### src/rtl/mba_pkg.sv
// mba_pkg: shared types and helpers for the
// N-channel memory bus arbiter.
package mba_pkg;

  typedef enum logic [1:0] {
    IDLE  = 2'd0,
    GRANT = 2'd1,
    TURN  = 2'd2
  } mba_state_e;

  localparam logic MBA_FIXED = 1'b0;
  localparam logic MBA_RR    = 1'b1;

  // ceil(log2(v)), never below one bit
  function automatic int mba_clog2(input int v);
    int r;
    r = 0;
    for (int i = 0; i < 31; i++) begin
      if ((1 << r) < v) r = r + 1;
    end
    return (r < 1) ? 1 : r;
  endfunction

endpackage

### src/rtl/mba_pick.sv
// mba_pick: combinational channel picker,
// fixed priority or round-robin from ptr+1.
module mba_pick
  import mba_pkg::*;
#(
  parameter  int N_REQ = 4,
  localparam int IDW   = mba_clog2(N_REQ)
) (
  input  logic [N_REQ-1:0] pending,
  input  logic             mode,
  input  logic [IDW-1:0]   ptr,
  input  logic [N_REQ-1:0] excl,
  output logic             valid,
  output logic [IDW-1:0]   idx
);

  logic [N_REQ-1:0] cand;

  assign cand  = pending & ~excl;
  assign valid = |cand;

  // later loop iterations overwrite, so the first hit
  // in search order is scanned last
  always_comb begin
    int j;
    j   = 0;
    idx = '0;
    if (mode == MBA_FIXED) begin
      for (int i = N_REQ - 1; i >= 0; i--) begin
        if (cand[i]) idx = IDW'(i);
      end
    end else begin
      for (int k = N_REQ - 1; k >= 0; k--) begin
        j = (int'(ptr) + 1 + k) % N_REQ;
        if (cand[j]) idx = IDW'(j);
      end
    end
  end

endmodule

### src/rtl/mba_nch.sv
// mba_nch: N-channel memory bus arbiter with request
// recording, fixed/RR picking, turnaround and hold limit.
module mba_nch
  import mba_pkg::*;
#(
  parameter  int N_REQ    = 4,
  parameter  int RR_MODE  = 0,
  parameter  int TURN_MAX = 3,
  parameter  int MAX_HOLD = 16,
  localparam int IDW      = mba_clog2(N_REQ)
) (
  input  logic             clk_166M66,
  input  logic             mcu_sys_rst_n,
  input  logic [N_REQ-1:0] i_req,
  input  logic [N_REQ-1:0] i_rw,
  input  logic             i_status_bus_transmitting,
  output logic [N_REQ-1:0] o_allow,
  output logic [IDW-1:0]   o_grant_id,
  output logic             o_data_bus_rw,
  output logic             o_data_bus_enable
);

  localparam int TW = mba_clog2(TURN_MAX + 1);
  localparam int HW = mba_clog2(MAX_HOLD + 1);

  localparam logic MODE =
    (RR_MODE != 0) ? MBA_RR : MBA_FIXED;
  localparam logic [N_REQ-1:0] ONE = N_REQ'(1);
  localparam logic [TW-1:0] TURN_LAST = TW'(TURN_MAX - 1);
  localparam logic [HW-1:0] HOLD_LIM = HW'(MAX_HOLD);
  localparam logic [IDW-1:0] PTR_RST = IDW'(N_REQ - 1);

  mba_state_e state, state_n;

  logic [N_REQ-1:0] pending, pend_n;
  logic [N_REQ-1:0] req_q;
  logic [IDW-1:0]   last_owner, last_n;
  logic [IDW-1:0]   gid_n;
  logic [HW-1:0]    hold_cnt, hold_n;
  logic [TW-1:0]    turn_cnt, turn_n;
  logic             hexcl, hexcl_n;
  logic [N_REQ-1:0] allow_n;
  logic             rw_n;
  logic             en_n;

  logic [N_REQ-1:0] own_oh;
  logic [N_REQ-1:0] excl;
  logic             others;
  logic             lower;
  logic             rel;
  logic             dirchg;
  logic             preempt;
  logic             hold_hit;
  logic             pick_v;
  logic [IDW-1:0]   pick_idx;

  always_comb begin
    own_oh = ONE << o_grant_id;
    others = |(pending & ~own_oh);
    lower  = |(pending & (own_oh - ONE));
    // a hold-limited owner sits out one pick if others wait
    excl   = (state == TURN && hexcl && others)
             ? own_oh : '0;
  end

  mba_pick #(
    .N_REQ (N_REQ)
  ) u_pick (
    .pending (pending),
    .mode    (MODE),
    .ptr     (last_owner),
    .excl    (excl),
    .valid   (pick_v),
    .idx     (pick_idx)
  );

  always_comb begin
    rel      = !i_req[o_grant_id];
    dirchg   = i_rw[o_grant_id] != o_data_bus_rw;
    preempt  = (MODE == MBA_FIXED) && lower;
    hold_hit = (MAX_HOLD != 0) && (hold_cnt == HOLD_LIM);
  end

  always_comb begin
    state_n = state;
    pend_n  = pending | (i_req & req_q);
    gid_n   = o_grant_id;
    last_n  = last_owner;
    rw_n    = o_data_bus_rw;
    allow_n = o_allow;
    en_n    = o_data_bus_enable;
    hold_n  = hold_cnt;
    turn_n  = turn_cnt;
    hexcl_n = hexcl;
    unique case (state)
      IDLE: begin
        allow_n = '0;
        en_n    = 1'b0;
        if (pick_v) begin
          state_n = GRANT;
          gid_n   = pick_idx;
          last_n  = pick_idx;
          rw_n    = i_rw[pick_idx];
          allow_n = ONE << pick_idx;
          en_n    = 1'b1;
          hold_n  = '0;
        end
      end
      GRANT: begin
        if (rel) pend_n[o_grant_id] = 1'b0;
        if (rel || dirchg || preempt || hold_hit) begin
          state_n = TURN;
          allow_n = '0;
          en_n    = 1'b0;
          turn_n  = '0;
          hold_n  = '0;
          hexcl_n = hold_hit;
        end else begin
          hold_n = others ? hold_cnt + HW'(1) : '0;
        end
      end
      TURN: begin
        allow_n = '0;
        en_n    = 1'b0;
        if (!i_status_bus_transmitting ||
            turn_cnt == TURN_LAST) begin
          turn_n  = '0;
          hexcl_n = 1'b0;
          if (pick_v) begin
            state_n = GRANT;
            gid_n   = pick_idx;
            last_n  = pick_idx;
            rw_n    = i_rw[pick_idx];
            allow_n = ONE << pick_idx;
            en_n    = 1'b1;
            hold_n  = '0;
          end else begin
            state_n = IDLE;
          end
        end else begin
          turn_n = turn_cnt + TW'(1);
        end
      end
      default: begin
        state_n = IDLE;
        gid_n   = '0;
        last_n  = PTR_RST;
        rw_n    = 1'b0;
        allow_n = '0;
        en_n    = 1'b0;
        hold_n  = '0;
        turn_n  = '0;
        hexcl_n = 1'b0;
      end
    endcase
  end

  always_ff @(posedge clk_166M66 or negedge mcu_sys_rst_n) begin
    if (!mcu_sys_rst_n) begin
      state             <= IDLE;
      pending           <= '0;
      req_q             <= '0;
      last_owner        <= PTR_RST;
      hold_cnt          <= '0;
      turn_cnt          <= '0;
      hexcl             <= 1'b0;
      o_allow           <= '0;
      o_grant_id        <= '0;
      o_data_bus_rw     <= 1'b0;
      o_data_bus_enable <= 1'b0;
    end else begin
      state             <= state_n;
      pending           <= pend_n;
      req_q             <= i_req;
      last_owner        <= last_n;
      hold_cnt          <= hold_n;
      turn_cnt          <= turn_n;
      hexcl             <= hexcl_n;
      o_allow           <= allow_n;
      o_grant_id        <= gid_n;
      o_data_bus_rw     <= rw_n;
      o_data_bus_enable <= en_n;
    end
  end

endmodule

### config.mk
export PLATFORM = ihp-sg13g2
export DESIGN_NAME = mba_nch
export DESIGN_NICKNAME = d
export VERILOG_FILES = /design/src/rtl/mba_pkg.sv /design/src/rtl/mba_pick.sv /design/src/rtl/mba_nch.sv
export SDC_FILE = /design/constraint.sdc
export NUM_CORES = 1
export LEC_CHECK = 0
export BUFFER_PORTS_ARGS = -buffer_cell sg13g2_buf_4
export CORE_MARGIN = 30
export CORE_UTILIZATION = 54
export CTS_BUF_LIST = sg13g2_buf_4
export DETAILED_ROUTE_END_ITERATION = 7
export MAX_ROUTING_LAYER = Metal4
export PLACE_DENSITY_LB_ADDON = 0.2
export RECOVER_POWER = 50
export REMOVE_ABC_BUFFERS = 1
export SETUP_SLACK_MARGIN = 0.5
export SLEW_MARGIN = 15
export SYNTH_ARGS = -nofsm -noshare
export SYNTH_HDL_FRONTEND = slang
export SYNTH_SLANG_ARGS = --single-unit
### constraint.sdc
create_clock -name clk_166M66 -period 1.3 [get_ports clk_166M66]
set_input_delay 0.065 -clock clk_166M66 [delete_from_list [all_inputs] [get_ports clk_166M66]]
set_output_delay 0.065 -clock clk_166M66 [all_outputs]
set_load 0.01 [all_outputs]
==> results.py, run 1 <==
metrics = {
    "sta": {
        "fmax_mhz": 742.0,
        "fin_crit_ns": 1.348,
        "slew_violations": 0,
        "worstMarginPinSlew_ns": 0.2465,
        "finalSetupViolCount": 8,
        "setup_ws_ns": -0.04775,
        "max_slew_margin": 0.9017,
        "hold_viol": 0,
        "rsz0062_at_grt": "true",
        "finClkSkew_ns": 0.006416,
        "drv_fanout": 0,
        "post-route-period-util": 1.037,
        "fin_hold_ws_ns": 0.08867,
    },
    "global_routing": {
        "track_usage": 0.06557,
        "antenna_found_initial": 0,
        "grt_max_degree": 9,
        "grt_pass1_wl_um": 9338,
        "grt_overflow_total": 0,
        "grt_pass1_vias": 1488,
    },
    "detailed_routing": {
        "drtIter0Drc": 97,
        "drc": 0,
        "vias_per_cell": 6.302,
        "wl_um": 6112,
        "post_drt_wl_per_cell_um": 24.65,
        "ant_nets": 0,
        "dr.pass1.iters": 4,
        "via_count": 1563,
    },
    "floorplanning": {
        "pin_count": 19,
        "die_y_um": 130.9,
        "die_area_sq_um": 17130,
        "row_count": 18,
        "tapCellCount": 0,
        "die_x_um": 130.9,
        "core-area_sq_um": 4801,
        "start_util": 0.5654,
    },
    "layout": {
        "final_common_cell": "buf_1",
        "final_cell_area_sq_um": 3598,
        "area_delta_synth_final_pct": 32.55,
        "nFillCells": 213,
        "num_antenna_cells": 0,
        "fin_nets": 259,
        "drive_above_1_share": 0.2258,
        "layout_common_cells": "33 x buf_1, 23 x o21ai_1, 20 x buf_4, 20 x dfrbpq_1, 17 x nand2_1",
    },
    "yosys": {
        "synth.distinct_cells": 29,
        "synthMuxAreaShare": 0.05482,
        "synth_compound_area_frac": 0.1377,
        "yosys_warnings": 1,
        "seq_area_frac_synth": 0.4693,
        "ys_ff_latch": 26,
        "synth_top_area_frac": 0.4693,
        "synth_xor_area_frac": 0.005348,
        "ys.flop_type": "dfrbpq_1",
        "netlist_top_cells_area": "dfrbpq_1 47%, o21ai_1 7.7%, nand2_1 5.3%",
        "syn_inst": 178,
        "synth.largest_area_cell": "dfrbpq_1",
        "synth-simple-area-share": 0.2868,
        "syn_area_per_cell_sq_um": 15.25,
        "syn_area_sq_um": 2714,
        "synth_comb_area_leader": "simple AND/OR/NAND/NOR gates",
    },
    "worst_setup_path": {
        "startpoint_type": "register",
        "critical_path_class": "register to register",
        "worstSetupEndpointType": "register",
        "worstPathRequired_ns": 1.37,
        "cpMaxStageDelayCell": "nor4_2",
        "worstPathMaxFanout": 3,
        "cpPeakStageDelay_ns": 0.23,
        "path_cells": "mux2_1, nor4_2, or4_1, a22oi_1, buf_2, nand3b_1, o21ai_1",
        "cp.arrival_ns": 1.42,
    },
    "place": {
        "hpwl_um": 4464,
        "preCtsSetupSlack_ns": -0.05960,
        "io_buffers": 18,
        "routabilityCongestion": 0.5789,
        "placed_cell_area_sq_um": 3159,
    },
    "clocking": {
        "clock-sinks": 26,
        "cts-root-buf": "buf_4",
        "cts_buffer_depth": 2,
        "cts_made_buffers": 5,
        "insertion_delay_ns": 0.20,
        "path_clk_slew_ns": 0.05,
        "cts_tree": "done",
        "htreeDepth": 2,
    },
    "outcome": {
        "failed_checks": "negative setup slack",
        "status": "finished, violations left",
    },
    "power_and_ir_drop": {
        "p_total_uw": 2985,
        "leakage_uw": 0.1002,
        "peakVddDrop_v": 0.008894,
        "power_density_nw_per_um2": 829.6,
    },
    "hold_path": {
        "hold_class": "input port to register",
    },
    "job": {
        "maxCapViolations": 0,
    },
}
layer usage:
metal   share of wire  vias up  routed length [um]  global-route usage
Metal5              0        -                   0                   -
Metal4          0.094        0                 575            0.002098
Metal3           0.41       93                2518             0.07331
Metal2           0.49      696                3018              0.1190
Metal1              -      774                   -                   -
worst paths after layout:
path	start	slack (ns)	to	cells past startpoint
max in group asynchronous	mcu_sys_rst_n	0.62	req_q[1]	3
setup / recovery	o_grant_id[1]	-0.05	o_grant_id[0]	7
setup reg to reg	o_grant_id[1]	-0.05	o_grant_id[0]	7
min in group asynchronous	mcu_sys_rst_n	0.16	o_allow[2]	1
hold reg to reg	o_allow[1]	0.29	o_allow[1]	2
hold / removal	i_req[3]	0.09	pending[3]	3
metrics by stage:
stage / utilization / TNS, ns / cells
finish: 0.7494 / -0.2375 / 248
global route: 0.7494 / -1.325 / 248
CTS: 0.7150 / 0 / 237
detailed placement: 0.6580 / -0.3687 / 220
global placement: 0.6580 / -0.02081 / 220
floorplan: - / -0.08404 / 173
state kept, by name (all words and copies together), names as in the netlist:
signal,count
hold_cnt,5
o_allow,4
pending,4
req_q,4
o_grant_id,2
state,2
turn_cnt,2
hexcl,1
o_data_bus_enable,1
o_data_bus_rw,1
cells by family (layout without fill, tap and decap cells):
| logic type | Yosys count | after routing |
|---|---|---|
| and+or+nand+nor | 86 | 86 |
| AOI/OAI and AO/OA | 39 | 39 |
| DFF | 26 | 26 |
| buffers and inverters | 19 | 89 |
| muxes | 7 | 7 |
| xor gates and xnor gates | 1 | 1 |
worst max-delay path: cells and delay by family (launching register included):
kind                   cells  cell delay, ns
DFF                        1            0.19
muxes                      1            0.18
AOI/OAI and AO/OA          2            0.23
and+or+nand+nor            3            0.51
buffers and inverters      1            0.11
synthesized netlist by cell type, drive strengths merged (6+ instances only):
cell type,number
nor3,9
or2,6
nand2,20
and2,6
inv,14
dfrbpq,26
nand2b,8
nor2,16
nor4,6
mux2,6
a21oi,10
o21ai,23
power breakdown:
group	switching [uW]	internal [uW]	total, uW
clock	176	147	323
combinational	577	620	1200
sequential	114	1350	1460
layout make-up:
cell class / instances / area, sq um / area share
clock buffers: 5 / 72.58 / 0.02017
clock inverters: 2 / 10.89 / 0.003026
inverters: 14 / 76.20 / 0.02118
multi-input cells: 133 / 1393 / 0.3873
flip-flops and latches: 26 / 1285 / 0.3570
repair buffers: 68 / 760.2 / 0.2113
what timing repair did:
item / in CTS / in global routing
cloned: 0 / 0
pin swaps: 9 / 10
hold endpoints to repair: 4 / 0
setup buffers: 6 / 11
endpoints found under the setup margin: 23 / 22
resized for setup: 16 / 19
hold buffers: 4 / 0
No activity file was read; power rests on OpenSTA's default activity.
==> inputs of run 2 (changes only) <==
- CORE_UTILIZATION: 54 -> 59
- PLACE_DENSITY: default -> 0.84
- PLACE_DENSITY_LB_ADDON: 0.2 -> default
- clock period: 1.3 -> 1.5 ns (I/O delays scaled with it)
==> run 2 against run 1 <==
  * The run now ends clean
  * Fmax down 1.1%
  * Setup slack improved by 0.18 ns
  * Via count is 5.8% higher
  * Global-route usage grew 0.71 points
  * Cell area fell by 0.76%
  * Combinational power is 17% lower
  * Flip-flop and latch count unchanged
  * Total power down 14%
  * Sequential share of layout area rose by 0.27 points
  * Clock power fell by 15%
  * Non-clock buffer count unchanged
  * Largest cell class unchanged
  * Largest power group unchanged
  * Highest routed layer unchanged
==> results.py, run 2 (synthesized netlist as in run 1, its figures left out) <==
metrics = {
    "hold_path": {
        "hold_class": "input port to register",
    },
    "power_and_ir_drop": {
        "peakVddDrop_v": 0.004725,
        "power_density_nw_per_um2": 719.5,
        "leakage_uw": 0.08076,
        "p_total_uw": 2569,
    },
    "sta": {
        "slew_violations": 0,
        "hold_viol": 0,
        "drv_fanout": 0,
        "setup_tns_ns": 0,
        "finClkSkew_ns": 0.008734,
        "rsz0062_at_grt": "true",
        "fmax_mhz": 733.8,
        "max_slew_margin": 0.8987,
        "fin_crit_ns": 1.363,
        "finalSetupViolCount": 0,
        "post-route-period-util": 0.9085,
        "worstMarginPinSlew_ns": 0.2541,
    },
    "clocking": {
        "path_clk_slew_ns": 0.05,
        "cts_made_buffers": 5,
        "cts_buffer_depth": 2,
        "insertion_delay_ns": 0.20,
        "htreeDepth": 2,
        "cts-root-buf": "buf_4",
        "cts_tree": "done",
        "clock-sinks": 26,
    },
    "global_routing": {
        "grt_overflow_total": 0,
        "antenna_found_initial": 0,
        "track_usage": 0.07270,
        "grt_pass1_wl_um": 9756,
        "grt_pass1_vias": 1521,
        "grt_max_degree": 9,
    },
    "place": {
        "dp.cells": 203,
        "hpwl_um": 4403,
        "routabilityCongestion": 0.6258,
        "io_buffers": 18,
    },
    "worst_setup_path": {
        "worstPathRequired_ns": 1.55,
        "path_cells": "buf_2, nor4_2, or4_1, a22oi_1, buf_1, nand3b_1, o21ai_1",
        "critical_path_class": "register to register",
        "worstPathMaxFanout": 7,
        "cpPeakStageDelay_ns": 0.24,
        "crit_family": "simple AND/OR/NAND/NOR gates",
        "cpMaxStageDelayCell": "dfrbpq_2",
        "worstSetupEndpointType": "register",
        "path_buf_inv": 2,
        "cp.arrival_ns": 1.42,
        "startpoint_type": "register",
    },
    "floorplanning": {
        "tapCellCount": 0,
        "start_util": 0.6286,
        "die_area_sq_um": 16340,
        "pin_count": 19,
        "die_x_um": 127.8,
        "core-area_sq_um": 4318,
        "row_count": 17,
        "die_y_um": 127.8,
    },
    "job": {
        "maxCapViolations": 0,
    },
    "layout": {
        "nFillCells": 135,
        "fin_nets": 259,
        "num_antenna_cells": 0,
        "area_delta_synth_final_pct": 31.55,
        "final_common_cell": "buf_1",
        "largest-register": "hold_cnt",
        "largest_register_ffs": 5,
        "layout_common_cells": "38 x buf_1, 23 x o21ai_1, 20 x dfrbpq_1",
        "fin_cells": 248,
        "drive_above_1_share": 0.2218,
    },
    "detailed_routing": {
        "post_drt_wl_per_cell_um": 26.71,
        "vias_per_cell": 6.669,
        "wl_um": 6625,
        "drc": 0,
        "ant_nets": 0,
        "drtIter0Drc": 172,
        "dr.pass1.iters": 4,
        "via_count": 1654,
    },
    "outcome": {
        "status": "completed",
    },
}
## run 2: changes by cell type in the layout (fill, tap and decap cells not counted), moves of 2 or more
cell | previous run | this run
nand2_1 | 17 | 15
buf_1 | 33 | 38
nor3_2 | 5 | 1
nor2_1 | 16 | 14
nor3_1 | 4 | 8
buf_2 | 9 | 6
inv_2 | 0 | 2
inv_1 | 16 | 14
nor2_2 | 0 | 2
nand2_2 | 3 | 5
## run 2: metrics by stage
stage	hold slack [ns]	util	instance area (sq um)	setup slack (ns)
6_report	0.09902	0.8269	3571	0.1372
5_1_grt	0.1046	0.8269	3571	0.05434
4_1_cts	0.06697	0.7966	3440	0.2317
3_5_place_dp	0.1783	0.6987	3017	0.05755
3_3_place_gp	0.1785	0.6987	3017	0.1463
2_1_floorplan	0.1072	-	2665	0.1771
## run 2: area by class of cell
cell class / instances / area [sq um] / share of cell area
sequential: 26 / 1285 / 0.3598
clock buffer: 5 / 72.58 / 0.02033
timing repair buffer: 68 / 740.3 / 0.2073
inverter: 14 / 79.83 / 0.02236
clock inverter: 2 / 10.89 / 0.003049
multi-input combinational: 133 / 1383 / 0.3872
## run 2: per-layer routing
| metal | global-route usage | wire length (um) | vias up |
|---|---|---|---|
| Metal2 | 0.1436 | 3301 | 742 |
| Metal4 | 0.001140 | 759 | 0 |
| Metal1 | - | - | 775 |
| Metal3 | 0.07320 | 2564 | 137 |
| Metal5 | - | 0 | - |
## run 2: report_power, final
group	total [uW]	internal [uW]	switching, uW
logic	1000	497	505
registers	1290	1170	120
clock network	276	127	148
total	2570	1790	774
## run 2: final timing paths
path                                    start             to  slack [ns]  cells past startpoint
worst max-delay path            o_grant_id[0]  o_grant_id[0]        0.14                      7
worst min-delay path                 i_req[3]     pending[3]         0.1                      3
worst max register to register  o_grant_id[0]  o_grant_id[0]        0.14                      7
worst min register to register     o_allow[0]     o_allow[0]        0.30                      2
max in group asynchronous       mcu_sys_rst_n    hold_cnt[0]        0.82                      3
min in group asynchronous       mcu_sys_rst_n     o_allow[2]        0.15                      1
## run 2: repair_timing
action	in CTS	in global routing
resized for setup	21	14
setup buffers	24	10
hold buffers	4	0
endpoints found under the hold margin	4	0
setup endpoints to repair	18	18
cloned	0	0
pin swaps	7	12
## run 2: tightest hold or removal path: cells and delay by family
family          cells  cell delay, ns
compound gates      1            0.07
buf+inv             1            0.08
simple gates        1            0.03
==> inputs of run 3 (changes only) <==
- CORE_UTILIZATION: 59 -> 60
- PLACE_DENSITY: 0.84 -> 0.85
- SYNTH_HIERARCHICAL: default -> 1
==> run 3 against run 2 <==
  * Routed wire length is 3.8% higher
  * Sequential power increased by 6%
  * Register-to-register slack worse by 0.50 ns
  * Highest routed layer unchanged
  * Setup slack worse by 0.50 ns
  * Die area grew 1.4%
  * The run now ends with negative setup slack unresolved
  * Flip-flop and latch count grew 2
  * Total power is 7.2% higher
  * Clock power up 2%
==> results.py, run 3 <==
metrics = {
    "power_and_ir_drop": {
        "peakVddDrop_v": 0.006771,
        "power_density_nw_per_um2": 746.9,
        "p_total_uw": 2755,
        "leakage_uw": 0.08887,
    },
    "yosys": {
        "syn_area_per_cell_sq_um": 16.87,
        "synth.distinct_cells": 33,
        "synth_common_cells": "28 x dfrbpq_1, 20 x o21ai_1, 19 x nand2_1, 13 x nor2_1",
        "syn_area_sq_um": 2834,
        "syn_inst": 168,
        "yosys_warnings": 4,
        "netlist_top_cells_area": "dfrbpq_1 48%, o21ai_1 6.4%, nand2_1 4.9%",
        "synth.largest_area_cell": "dfrbpq_1",
        "seq_area_frac_synth": 0.4840,
        "synth_most_common_cell": "dfrbpq_1",
        "ys.flop_type": "dfrbpq_1",
        "ys_ff_latch": 28,
        "synth_top_area_frac": 0.4840,
    },
    "hold_path": {
        "hold_class": "input port to register",
        "hp-start": "i_req[1]",
    },
    "detailed_routing": {
        "ant_nets": 0,
        "wl_um": 6874,
        "drtIter0Drc": 137,
        "vias_per_cell": 6.510,
        "route.metal4.wl_um": 692,
        "dr.pass1.iters": 4,
        "post_drt_wl_per_cell_um": 27.39,
        "metal3_length_um": 2374,
        "top_layer_used": "Metal4",
        "drc": 0,
        "via_count": 1634,
        "wl_metal2_um": 3807,
    },
    "layout": {
        "largest-register": "hold_cnt",
        "largest_register_ffs": 5,
        "fin_nets": 264,
        "area_delta_synth_final_pct": 30.15,
        "drive_above_1_share": 0.2311,
        "layout_common_cells": "53 x buf_1, 24 x dfrbpq_1, 20 x o21ai_1",
        "final_cell_area_sq_um": 3689,
        "fin_cells": 251,
        "final_common_cell": "buf_1",
        "num_antenna_cells": 0,
        "final_core_util": 0.7954,
    },
    "sta": {
        "setup_ws_ns": -0.3603,
        "max_slew_margin": 0.9031,
        "finalSetupViolCount": 16,
        "worstMarginPinSlew_ns": 0.2430,
        "hold_viol": 0,
        "post-route-period-util": 1.240,
        "drv_fanout": 0,
        "fin_crit_ns": 1.860,
        "slew_violations": 0,
        "rsz0062_at_grt": "true",
        "finClkSkew_ns": 0.009364,
        "fmax_mhz": 537.5,
    },
    "floorplanning": {
        "start_util": 0.6111,
        "core-area_sq_um": 4638,
        "tapCellCount": 0,
        "row_count": 18,
        "die_area_sq_um": 16570,
        "die_x_um": 128.7,
        "die_y_um": 128.7,
        "pin_count": 19,
    },
    "global_routing": {
        "track_usage": 0.07247,
        "grt_overflow_total": 0,
        "grt_pass1_vias": 1502,
        "grt_max_degree": 9,
        "antenna_found_initial": 0,
        "grt_pass1_wl_um": 9648,
    },
    "place": {
        "placed_cell_area_sq_um": 3286,
        "routabilityCongestion": 0.5865,
        "hpwl_um": 4538,
        "preCtsSetupSlack_ns": -0.2399,
        "dp.cells": 221,
        "io_buffers": 18,
    },
    "worst_setup_path": {
        "cpPeakStageDelay_ns": 0.23,
        "crit_start": "o_grant_id[1]",
        "worstSetupEndpointType": "register",
        "cpMaxStageDelayCell": "mux4_1",
        "reg2regPathDepth": 15,
        "cp.arrival_ns": 1.94,
        "critical_path_class": "register to register",
        "r2r-start": "o_grant_id[1]",
        "path_cells": "buf_1, or2_1, nor4_2, nor3_2, nand3_1, buf_4, nor2_2, nand2b_2, inv_2, a21oi_2, a221oi_1, buf_2, mux4_1, nand2_1, o21ai_1",
        "r2r_slack_ns": -0.36,
        "regToRegEndpoint": "o_data_bus_rw",
        "endpoint": "o_data_bus_rw",
        "worstPathRequired_ns": 1.58,
        "startpoint_type": "register",
        "worstPathMaxFanout": 4,
    },
    "job": {
        "maxCapViolations": 0,
    },
    "outcome": {
        "status": "finished, violations left",
        "failed_checks": "negative setup slack",
    },
    "clocking": {
        "cts-root-buf": "buf_4",
        "htreeDepth": 2,
        "insertion_delay_ns": 0.20,
        "path_clk_slew_ns": 0.06,
        "cts_buffer_depth": 2,
        "cts_tree": "done",
        "cts_made_buffers": 5,
        "clock-sinks": 28,
    },
}
run 3: what timing repair did:
action                                 CTS  global route
pin swaps                                9            11
resized for setup                       22            10
setup buffers                           13             8
endpoints found under the hold margin    4             0
hold buffers                             4             0
setup endpoints to repair               20            21
run 3: cells by family after synthesis:
family                 Yosys count  share of synthesized area
flip-flops                      28                     0.4840
other                            1                   0.002561
buffers and inverters           17                    0.06850
AO/OA/AOI/OAI                   35                     0.1261
AND/OR/NAND/NOR                 81                     0.2606
multiplexers                     5                    0.05314
XOR/XNOR                         1                   0.005122
run 3: worst max-delay path, delay by kind of cell (launching register included):
family	cells	cell delay, ns
AND/OR/NAND/NOR	7	0.60
buffers and inverters	4	0.35
AO/OA/AOI/OAI	3	0.31
multiplexers	1	0.23
flip-flops	1	0.21
run 3: worst min path at each step:
| stage | endpoint | slack (ns) | cells after the start |
|---|---|---|---|
| finish | pending[1] | 0.09 | 3 |
| global route | pending[3] | 0.09 | 3 |
| global placement | req_q[2] | 0.17 | 1 |
| detailed placement | req_q[2] | 0.18 | 1 |
| floorplan | req_q[0] | 0.11 | 0 |
| CTS | pending[3] | 0.05 | 3 |
run 3: final cells by class:
cell class | count | area, sq um
timing repair buffer | 82 | 811.0
clock buffer | 5 | 72.58
tie | 4 | 29.03
sequential | 28 | 1379
fill | 175 | 948.9
multi-input combinational | 122 | 1339
inverter | 10 | 58.06
run 3: metrics by stage:
step / TNS (ns) / hold WS [ns]
finish: -4.487 / 0.08727
global route: -5.701 / 0.09338
CTS: -2.383 / 0.04963
detailed placement: -3.305 / 0.1771
global placement: -0.9396 / 0.1747
floorplan: -3.098 / 0.1072
run 3: layer usage:
layer	vias to the layer above	global-route usage
Metal5	-	-
Metal4	0	0.004859
Metal3	113	0.06746
Metal2	739	0.1466
Metal1	782	-
run 3: power breakdown:
| part | switching [uW] | internal, uW |
|---|---|---|
| logic | 560 | 541 |
| registers | 106 | 1270 |
| clock network | 158 | 124 |
